===== src/rtl/capture_sequencer.sv =====
// Capture sequencer: arms, triggers a storage write, then drains BYTE_COUNT bytes to a serial transmitter.
// Optional capture timeout is enabled by defining CAPTURE_TIMEOUT_EN.
module capture_sequencer #(
   parameter logic [15:0] BYTE_COUNT     = 16'd1024,
   parameter logic [23:0] TIMEOUT_CYCLES = 24'd1000000
) (
   input  logic       Clock,
   input  logic       Reset,
   input  logic       Arm,
   input  logic       Trigger,
   input  logic       Abort,
   input  logic       DataReadyToSend,
   input  logic       DataValid,
   input  logic [7:0] DataOut,
   input  logic       TxBusy,
   output logic       WriteStrobe,
   output logic       ReadEnable,
   output logic [7:0] TxData,
   output logic       TxStart,
   output logic [2:0] State,
   output logic       Done,
   output logic       Error
);

   typedef enum logic [2:0] {
      IDLE    = 3'd0,
      ARMED   = 3'd1,
      CAPTURE = 3'd2,
      RD_REQ  = 3'd3,
      RD_WAIT = 3'd4,
      TX_SEND = 3'd5,
      TX_WAIT = 3'd6,
      DONE    = 3'd7
   } state_e;

   state_e      state_q, state_d;
   logic [15:0] cnt_q, cnt_d;
   logic [15:0] cnt_inc_c;
   logic [7:0]  tx_data_q, tx_data_d;
   logic        write_strobe_q, write_strobe_d;
   logic        read_enable_q, read_enable_d;
   logic        tx_start_q, tx_start_d;
   logic        done_q, done_d;
   logic        tx_wait_seen_q, tx_wait_seen_d;
`ifdef CAPTURE_TIMEOUT_EN
   logic [23:0] tmo_q, tmo_d;
   logic        error_q, error_d;
`endif

   assign cnt_inc_c = 16'(cnt_q + 16'd1);

   // Next-state and registered-output logic; every pulse is set on the transition into its state.
   always_comb begin
      state_d        = state_q;
      cnt_d          = cnt_q;
      tx_data_d      = tx_data_q;
      write_strobe_d = 1'b0;
      read_enable_d  = 1'b0;
      tx_start_d     = 1'b0;
      done_d         = 1'b0;
      tx_wait_seen_d = 1'b0;
`ifdef CAPTURE_TIMEOUT_EN
      tmo_d          = tmo_q;
      error_d        = error_q;
`endif

      case (state_q)
         IDLE: begin
            if (Arm) begin
               state_d = ARMED;
`ifdef CAPTURE_TIMEOUT_EN
               error_d = 1'b0;
`endif
            end
         end
         ARMED: begin
            if (Trigger) begin
               state_d        = CAPTURE;
               cnt_d          = 16'd0;
               write_strobe_d = 1'b1;
`ifdef CAPTURE_TIMEOUT_EN
               tmo_d          = 24'd0;
`endif
            end
         end
         CAPTURE: begin
            if (DataReadyToSend) begin
               state_d       = RD_REQ;
               read_enable_d = 1'b1;
            end
`ifdef CAPTURE_TIMEOUT_EN
            else if (tmo_q == 24'(TIMEOUT_CYCLES - 24'd1)) begin
               state_d = IDLE;
               error_d = 1'b1;
            end else begin
               tmo_d = 24'(tmo_q + 24'd1);
            end
`endif
         end
         RD_REQ: state_d = RD_WAIT;
         RD_WAIT: begin
            if (DataValid) begin
               tx_data_d = DataOut;
               state_d   = TX_SEND;
            end
         end
         TX_SEND: begin
            if (!TxBusy) begin
               tx_start_d = 1'b1;
               state_d    = TX_WAIT;
            end
         end
         TX_WAIT: begin
            // First TX_WAIT cycle is skipped so the transmitter has time to raise TxBusy.
            tx_wait_seen_d = 1'b1;
            if (tx_wait_seen_q && !TxBusy) begin
               cnt_d = cnt_inc_c;
               if (cnt_inc_c == BYTE_COUNT) begin
                  state_d = DONE;
                  done_d  = 1'b1;
               end else begin
                  state_d       = RD_REQ;
                  read_enable_d = 1'b1;
               end
            end
         end
         DONE:    state_d = IDLE;
         default: state_d = IDLE;
      endcase

      if (Abort) begin
         state_d        = IDLE;
         cnt_d          = 16'd0;
         tx_data_d      = tx_data_q;
         write_strobe_d = 1'b0;
         read_enable_d  = 1'b0;
         tx_start_d     = 1'b0;
         done_d         = 1'b0;
         tx_wait_seen_d = 1'b0;
      end
   end

   always_ff @(posedge Clock) begin
      if (Reset) begin
         state_q        <= IDLE;
         cnt_q          <= 16'd0;
         tx_data_q      <= 8'h00;
         write_strobe_q <= 1'b0;
         read_enable_q  <= 1'b0;
         tx_start_q     <= 1'b0;
         done_q         <= 1'b0;
         tx_wait_seen_q <= 1'b0;
      end else begin
         state_q        <= state_d;
         cnt_q          <= cnt_d;
         tx_data_q      <= tx_data_d;
         write_strobe_q <= write_strobe_d;
         read_enable_q  <= read_enable_d;
         tx_start_q     <= tx_start_d;
         done_q         <= done_d;
         tx_wait_seen_q <= tx_wait_seen_d;
      end
   end

`ifdef CAPTURE_TIMEOUT_EN
   always_ff @(posedge Clock) begin
      if (Reset) begin
         tmo_q   <= 24'd0;
         error_q <= 1'b0;
      end else begin
         tmo_q   <= tmo_d;
         error_q <= error_d;
      end
   end

   assign Error = error_q;
`else
   // Timeout parameter only matters when the timeout feature is built; Error is constant 0.
   assign Error = 1'b0 & (TIMEOUT_CYCLES != 24'd0);
`endif

   assign State       = state_q;
   assign WriteStrobe = write_strobe_q;
   assign ReadEnable  = read_enable_q;
   assign TxData      = tx_data_q;
   assign TxStart     = tx_start_q;
   assign Done        = done_q;

endmodule

===== config.mk =====
export PLATFORM = ihp-sg13g2
export DESIGN_NAME = capture_sequencer
export DESIGN_NICKNAME = d
export VERILOG_FILES = /design/src/rtl/capture_sequencer.sv
export SDC_FILE = /design/constraint.sdc
export NUM_CORES = 1
export LEC_CHECK = 0
export BUFFER_PORTS_ARGS = -buffer_cell sg13g2_buf_2
export CAP_MARGIN = 30
export CORE_UTILIZATION = 45
export CTS_CLUSTER_SIZE = 5
export DETAILED_ROUTE_END_ITERATION = 8
export GPL_ROUTABILITY_DRIVEN = 0
export GPL_TIMING_DRIVEN = 0
export HOLD_SLACK_MARGIN = 0.08
export PLACE_DENSITY = 0.67
export SKIP_CTS_REPAIR_TIMING = 1
export SYNTH_ARGS = -nofsm -noshare
export SYNTH_HDL_FRONTEND = slang
export SYNTH_SLANG_ARGS = --single-unit

===== constraint.sdc =====
create_clock -name Clock -period 1.7 [get_ports Clock]
set_input_delay 0.085 -clock Clock [delete_from_list [all_inputs] [get_ports Clock]]
set_output_delay 0.085 -clock Clock [all_outputs]
set_load 0.02 [all_outputs]

# --- Word-level counts from Yosys, hierarchy flattened ---
# Index checks and enable logic that the tools add are counted.
# Widths: inputs -> output; s select.
classes:
  addsub: 1
  bitwise: 5
  eq_ne: 14
  reduce_logical: 11
  mux: 19
ops:
  columns: ["cell", "n"]
  rows:
  - ["$mux 16", 2]
  - ["$pmux 16 s2", 1]
  - ["$pmux 3 s8", 1]
  - ["$mux 3", 7]
  - ["$add 16x1->16 const B", 1]
  - ["$eq 16x11->1 const B", 1]
  - ["$eq 3x3->1 const B", 4]
  - ["$ne 2x2->1 const B", 6]
  - ["$mux 1", 7]
  - ["$eq 3x2->1 const B", 2]
  - ["$reduce_and 3->1", 2]
  - ["$reduce_and 6->1", 1]
  - ["$reduce_or 3->1", 2]
  - ["$not 1->1", 5]
  - ["$reduce_or 4->1", 1]
  - ["$eq 3x1->1 const B", 1]
  - ["$logic_not 3->1", 1]
  - ["$pmux 1 s2", 1]
  - ["$reduce_bool 2->1", 1]
  - ["$reduce_or 2->1", 1]
  - ["$logic_and 1x1->1", 1]
  - ["$logic_not 1->1", 1]
totals:
  input_bits: 16
  output_inout_bits: 16
  regBits: 32
  word_cells: 58

# --- Depth between registers and ports, before layout ---
# Gate-level depths: netlist of run 1.
depth:
  word_depth: 5
  ltp_mapped: 6
  ltp_nobuf: 4

# --- Least setup slack after synthesis of run 1 ---
# Ideal clock, no wire load.
synth_timing:
  path_type: "flip-flop to flip-flop"
  from: "register cnt_q[1]"
  to: "register cnt_q[11]"
  setup_ns: 0.118
  path_slack_ns: 0.580
  t_arrival_ns: 1.002
  required_ns: 1.582
  stages_incl_launch_ff: 5
  period_less_slack_ns: 1.120
  n_path_buf: 0
  cell_sequence: "dfrbpq_1 > nand4_1 > nor4_2 > nand3_1 > mux2_1"
synth_via:
  elab_chain_len: 3
synth_lines:
  columns: ["element", "line_no", "rtl"]
  rows:
  - ["start: declaration", "37", "logic [15:0] cnt_q, cnt_d;"]
  - ["start signal: assignment", "155", "cnt_q <= cnt_d;"]
  - ["$add 16x1->16", "50", "assign cnt_inc_c = 16'(cnt_q + 16'd1);"]
  - ["$mux 16", "116", "if (tx_wait_seen_q && !TxBusy) begin"]
  - ["$pmux 16 s2", "67", "case (state_q)"]
# Every way passes these cells. The select of a mux whose other input is x is not followed.
# A chain may end at the register's enable or synchronous reset.

# --- Final worst setup path of run 1 ---
layout_timing:
  from: "register state_q[2] (netlist: State[2])"
  to: "register tx_data_q[2] (netlist: TxData[2])"
layout_via:
  elab_chain_len: 2
layout_lines:
  columns: ["element", "line_no", "rtl"]
  rows:
  - ["start: declaration", "36", "state_e state_q, state_d;"]
  - ["start signal: assignment", "154", "state_q <= state_d;"]
  - ["$eq 3x3->1", "67", null]
  - ["$reduce_and 3->1 (no source line)", null, null]
  - ["end signal: assignment", "156", "tx_data_q <= tx_data_d;"]
  - ["end: declaration", "39", "logic [7:0] tx_data_q, tx_data_d;"]
# Every way passes these cells.

==> results.cfg, run 1 <==
[clock_tree]
clock_sinks = 32
cts_tree = done
h-tree-depth = 3
clk_latency_ns = 0.22
clkTransAtPathRegs_ns = 0.04
cts_buffers = 9
clk_path_buf_depth = 2
root_buffer = buf_4

[finish]
final_cell_area_sq_um = 3960
multi_input_area_sq_um = 1440
regArea_sq_um = 1570
final_util_pct = 60.1
num-nets-final = 297
fillCellCount = 356
drive_above_1_share_pct = 15.1
n_antenna_cell = 0
syn_to_final_growth_pct = 26.3
fin_cells = 279

[place]
dp_slack_ns = 0.344
port_buffers = 29
dp.cells = 261
placed_area_sq_um = 3680
dp.final_hpwl_microns = 4220

[sta]
maxSlewHeadroom_pct = 83.7
period_minus_slack_ns = 1.52
hold_viol = 0
drv_fanout = 0
max_freq_mhz = 659
slew_violations = 0
grt_setup_unrepaired = no
tightest_slew_ns = 0.409
fin_setup_tns_ns = 0
timing.final.crit_share_pct = 89.2
setup_viol = 0
fin_skew_ns = 0.00434
fin_ws_ns = 0.183

[logic_synthesis]
synth_comb_area_leader = simple AND/OR/NAND/NOR gates
syn-instance-count = 193
synth_simple_gate_area_share_pct = 29.3
synth_flop_cell = dfrbpq_1
ys_top_cells_by_area = dfrbpq_1 (50%), mux2_1 (6.9%), a21oi_1 (5.8%)
avgSynthCellArea_sq_um = 16.2
synth_xor_area_share_pct = 0.463
yosysTopAreaCell = dfrbpq_1
yosysMostFrequentCell = dfrbpq_1
netlist_area_sq_um = 3140
synth_top_cells_by_count = dfrbpq_1 (32), a21oi_1 (20), nand2_1 (18)
synth_seq_area_share_pct = 50.0
yosys_warnings = 1
ys_ff_latch = 32
synth_compound_area_share_pct = 9.31
synth_top_area_share_pct = 50.0
muxShareOfSynthArea_pct = 6.94
yosysUniqueCellTypes = 28

[worst_setup_path]
slowest_delay_ns = 0.38
rr_worst_depth = 7
cp.depth = 7
required_ns = 1.80
worst-path-buf-inv = 3
crit_chain = buf_1, nand2b_1, nor4_2, buf_1, nand2_1, a21oi_1, dlygate4sd3_1
path_max_fanout = 8
critPathCaptureType = flip-flop
cp_data_arrival_time_ns = 1.61
path_delay_family = buffers and inverters
cp_common_cell = buf_1
crit_slowest_cell = dlygate4sd3_1
cp-start-kind = flip-flop
critPathKind = flip-flop to flip-flop

[route]
ant_nets = 0
wl_metal2_microns = 3130
route.vias.total = 1515
drtIter0Drc = 47
firstDrtPassIters = 4
drc = 0
wirelength_microns = 5640
wl_metal3_microns = 2410
wire_per_inst_microns = 20.2
via_per_inst = 5.43
maxUsedRoutingLayer = Metal4
routed-wl-metal4_microns = 102

[power_and_ir_drop]
power_leakage_nw = 182
net-switching-power_w = 0.000212
vdd.ir_drop.worst_mv = 1.74
p_per_area_nw_per_um2 = 368
internal_power_w = 0.00125
switching_share_pct = 14.5
pwr-share-seq_pct = 70.2
power_frac_comb_pct = 4.7
pwr-share-clk_pct = 25.1

[floorplan]
core.rowCount = 21
die_h_microns = 118
design.die.area_sq_um = 14000
core_sq_um = 6590
top_level_ports = 32
initial_core_util_pct = 47.6
tap_cells = 0
die_x_microns = 118

[grt]
grt_pass1_vias = 1512
grt_pass1_wl_microns = 8780
track_usage_pct = 5.66
grt_max_degree = 9
antenna_found_initial = 0
grt.overflow.total = 0

[status]
status = finished clean

[worst_hold_path]
holdPathStages = 3
min_path_type = primary input to flip-flop

[flow_run]
maxCapViolCount = 0
-- cell families after synthesis --
family / count (synthesis)
and+or+nand+nor: 99
buffers and inverters: 17
muxes: 12
AOI/OAI and AO/OA: 30
DFF: 32
xor gates and xnor gates: 1
other: 2
-- worst register-to-register path, stage delays in order, from the launching register on --
cell	delay [ns]
dfrbpq_1	0.18
buf_1	0.16
nand2b_1	0.14
nor4_2	0.25
buf_1	0.16
nand2_1	0.06
a21oi_1	0.07
dlygate4sd3_1	0.38
-- state kept, by name, indices dropped and copies added, names as in the netlist --
register and flops:
cnt_q 16, TxData 8, State 3, Done 1, ReadEnable 1, TxStart 1
WriteStrobe 1, tx_wait_seen_q 1
-- power by group through the flow --
stage               combinational [W]  clock, W  sequential, W
floorplan                   0.0000321         0        0.00104
global placement            0.0000523         0        0.00104
detailed placement          0.0000559         0        0.00103
CTS                         0.0000560  0.000381        0.00102
global route                0.0000770  0.000416        0.00102
finish                      0.0000689  0.000366        0.00102
-- worst paths after layout --
check | start | end | slack, ns
max | State[2] | TxData[2] | 0.18
min | TxBusy | TxStart | 0.11
max reg2reg | State[2] | TxData[2] | 0.18
min reg2reg | TxData[6] | TxData[6] | 0.31
-- stage by stage --
stage | hold slack, ns | total power [W]
2_1_floorplan | 0.188 | 0.00107
3_3_place_gp | 0.256 | 0.00109
3_5_place_dp | 0.223 | 0.00109
4_1_cts | -0.0104 | 0.00146
5_1_grt | 0.0880 | 0.00152
6_report | 0.111 | 0.00146
-- metal layers --
| layer | track usage [%] | up-vias |
|---|---|---|
| Metal1 | - | 832 |
| Metal2 | 14.0 | 670 |
| Metal3 | 9.19 | 13 |
| Metal4 | 0 | 0 |
| Metal5 | 0 | - |
-- layout by cell type, fill, tap and decap left out, types with 3 or more instances in the layout --
| cell type | netlist | final |
|---|---|---|
| nor2b_1 | 3 | 3 |
| and2_1 | 7 | 7 |
| nand2_1 | 18 | 18 |
| nor4_2 | 3 | 3 |
| nor3_1 | 6 | 6 |
| or2_1 | 3 | 3 |
| nor2_1 | 17 | 17 |
| nand3_1 | 10 | 10 |
| tiehi | 1 | 32 |
| o21ai_1 | 4 | 4 |
| buf_1 | 7 | 15 |
| a21oi_1 | 20 | 20 |
| a21o_1 | 3 | 3 |
| dlygate4sd3_1 | 0 | 9 |
| mux2_1 | 12 | 12 |
| dfrbpq_1 | 32 | 32 |
| nor4_1 | 5 | 5 |
| buf_4 | 0 | 9 |
| buf_2 | 1 | 30 |
| nand4_1 | 5 | 5 |
| nand2b_1 | 15 | 15 |
| inv_1 | 9 | 9 |
-- layout make-up --
class,instances,area share [%]
plain buffers,8,1.51
clock buffers,9,3.30
inverters,9,1.24
multi-input cells,142,36.5
flip-flops and latches,32,39.6
tie cells,33,6.05
repair buffers,46,11.8
Note: power is estimated with default switching activity, not from simulation.
==> run 2: changes to the inputs <==
--- a/config.mk
+++ b/config.mk
@@ -7,14 +7,15 @@
 export LEC_CHECK = 0
 export BUFFER_PORTS_ARGS = -buffer_cell sg13g2_buf_2
 export CAP_MARGIN = 30
-export CORE_UTILIZATION = 45
+export CORE_UTILIZATION = 50
 export CTS_CLUSTER_SIZE = 5
 export DETAILED_ROUTE_END_ITERATION = 8
 export GPL_ROUTABILITY_DRIVEN = 0
 export GPL_TIMING_DRIVEN = 0
 export HOLD_SLACK_MARGIN = 0.08
-export PLACE_DENSITY = 0.67
+export PLACE_DENSITY = 0.73
 export SKIP_CTS_REPAIR_TIMING = 1
+export SLEW_MARGIN = 30
 export SYNTH_ARGS = -nofsm -noshare
 export SYNTH_HDL_FRONTEND = slang
 export SYNTH_SLANG_ARGS = --single-unit
==> run 2 against run 1 <==
  * First-iteration DRC count grew 4.3%
  * Via count shrank 0.66%
  * Power shrank 0.39%
  * Cell count is the same
  * Worst setup slack lost 0.0047 ns
  * Combinational power is essentially flat
  * Clock-buffer cell count is the same
  * Maximum frequency shrank 0.31%
  * Cell area is the same
  * Hold slack gained 0.0073 ns
  * Clock power shrank 2%
  * Critical endpoint is now TxData[0]
  * Largest power group unchanged
  * Highest routed layer unchanged
==> results.cfg, run 2 (synthesis gave the netlist of run 1 again) <==
[worst_setup_path]
r2r-end = TxData[0]
critPathKind = flip-flop to flip-flop
critPathCaptureType = flip-flop
rr_worst_depth = 7
path_max_fanout = 8
cp-start-kind = flip-flop
cp_data_arrival_time_ns = 1.63
required_ns = 1.81
reg2reg_from = State[2]
r2r_slack_ns = 0.18

[finish]
num-nets-final = 297
regMostFlops = cnt_q
largest_register_ffs = 16
final_cell_area_sq_um = 3960
drive_above_1_share_pct = 15.1
n_antenna_cell = 0
syn_to_final_growth_pct = 26.3
fillCellCount = 320
final_cell_mix = dfrbpq_1 (32), tiehi (32), buf_2 (30)
final_util_pct = 66.5

[sta]
tightest_slew_ns = 0.390
slew_violations = 0
period_minus_slack_ns = 1.52
fin_ws_ns = 0.178
grt_setup_unrepaired = no
fin_setup_tns_ns = 0
timing.final.crit_share_pct = 89.5
maxSlewHeadroom_pct = 84.5
holdWs_ns = 0.119
hold_viol = 0
setup_viol = 0
max_freq_mhz = 657
fin_skew_ns = 0.00358
drv_fanout = 0

[clock_tree]
clk_latency_ns = 0.22
clock_sinks = 32
h-tree-depth = 3
cts_buffers = 9
cts_tree = done
clk_path_buf_depth = 2
clkTransAtPathRegs_ns = 0.04
root_buffer = buf_4

[power_and_ir_drop]
power_leakage_nw = 139
p_per_area_nw_per_um2 = 367
vdd.ir_drop.worst_mv = 2.24

[place]
port_buffers = 29
dp_slack_ns = 0.331
dp.final_hpwl_microns = 4260
placed_area_sq_um = 3680

[floorplan]
design.die.area_sq_um = 13000
die_x_microns = 114
die_h_microns = 114
core_sq_um = 5950
tap_cells = 0
initial_core_util_pct = 52.7
top_level_ports = 32
core.rowCount = 20

[worst_hold_path]
holdPathStages = 3
hp-start = TxBusy
hold_end = TxStart
min_path_type = primary input to flip-flop

[grt]
track_usage_pct = 6.41
grt_pass1_wl_microns = 8870
antenna_found_initial = 0
grt_pass1_vias = 1497
grt.overflow.total = 0
grt_max_degree = 9

[route]
wirelength_microns = 5520
drc = 0
via_per_inst = 5.39
firstDrtPassIters = 4
wire_per_inst_microns = 19.8
drtIter0Drc = 49
route.vias.total = 1505
ant_nets = 0

[flow_run]
maxCapViolCount = 0

[status]
status = finished clean
## run 2: cell counts in the layout (fill, tap and decap cells not counted)
No cell type changed its count.
## run 2: how the worst max path moves through the flow
stage | depth (start not counted) | start | end | slack (ns)
floorplan | 4 | cnt_q[1] | cnt_q[11] | 0.58
global placement | 4 | cnt_q[1] | cnt_q[11] | 0.38
detailed placement | 7 | State[1] | cnt_q[15] | 0.33
CTS | 7 | State[1] | cnt_q[15] | 0.31
global route | 7 | State[2] | TxData[0] | 0.06
finish | 7 | State[2] | TxData[0] | 0.18
## run 2: layer usage
layer | part of all wire [%] | global-route usage [%] | wire length (microns) | up-vias
Metal1 | - | - | - | 833
Metal2 | 58 | 17.1 | 3210 | 653
Metal3 | 41 | 9.50 | 2270 | 19
Metal4 | 0.71 | 0 | 39 | 0
Metal5 | 0 | 0 | 0 | -
## run 2: power by group
part           total [W]  internal (W)  switching (W)
clock           0.000360      0.000193       0.000167
sequential       0.00102       0.00102     0.00000207
combinational  0.0000689     0.0000317      0.0000371
## run 2: per-stage QoR
step | total power (W) | instances
finish | 0.00145 | 279
global route | 0.00150 | 279
CTS | 0.00145 | 270
detailed placement | 0.00109 | 261
global placement | 0.00109 | 253
floorplan | 0.00107 | 224
## run 2: final cells by class
type	count	area, sq um	area share, %
sequential	32	1570	39.6
multi-input combinational	142	1440	36.5
timing repair buffer	46	468	11.8
tie	33	240	6.05
clock buffer	9	131	3.30
buffer	8	59.9	1.51
inverter	9	49.0	1.24
## run 2: critical path: stages (launching register included)
cell	delay, ns
dfrbpq_1	0.18
buf_1	0.16
nand2b_1	0.13
nor4_2	0.25
buf_1	0.17
nand2_1	0.07
a21oi_1	0.07
dlygate4sd3_1	0.37
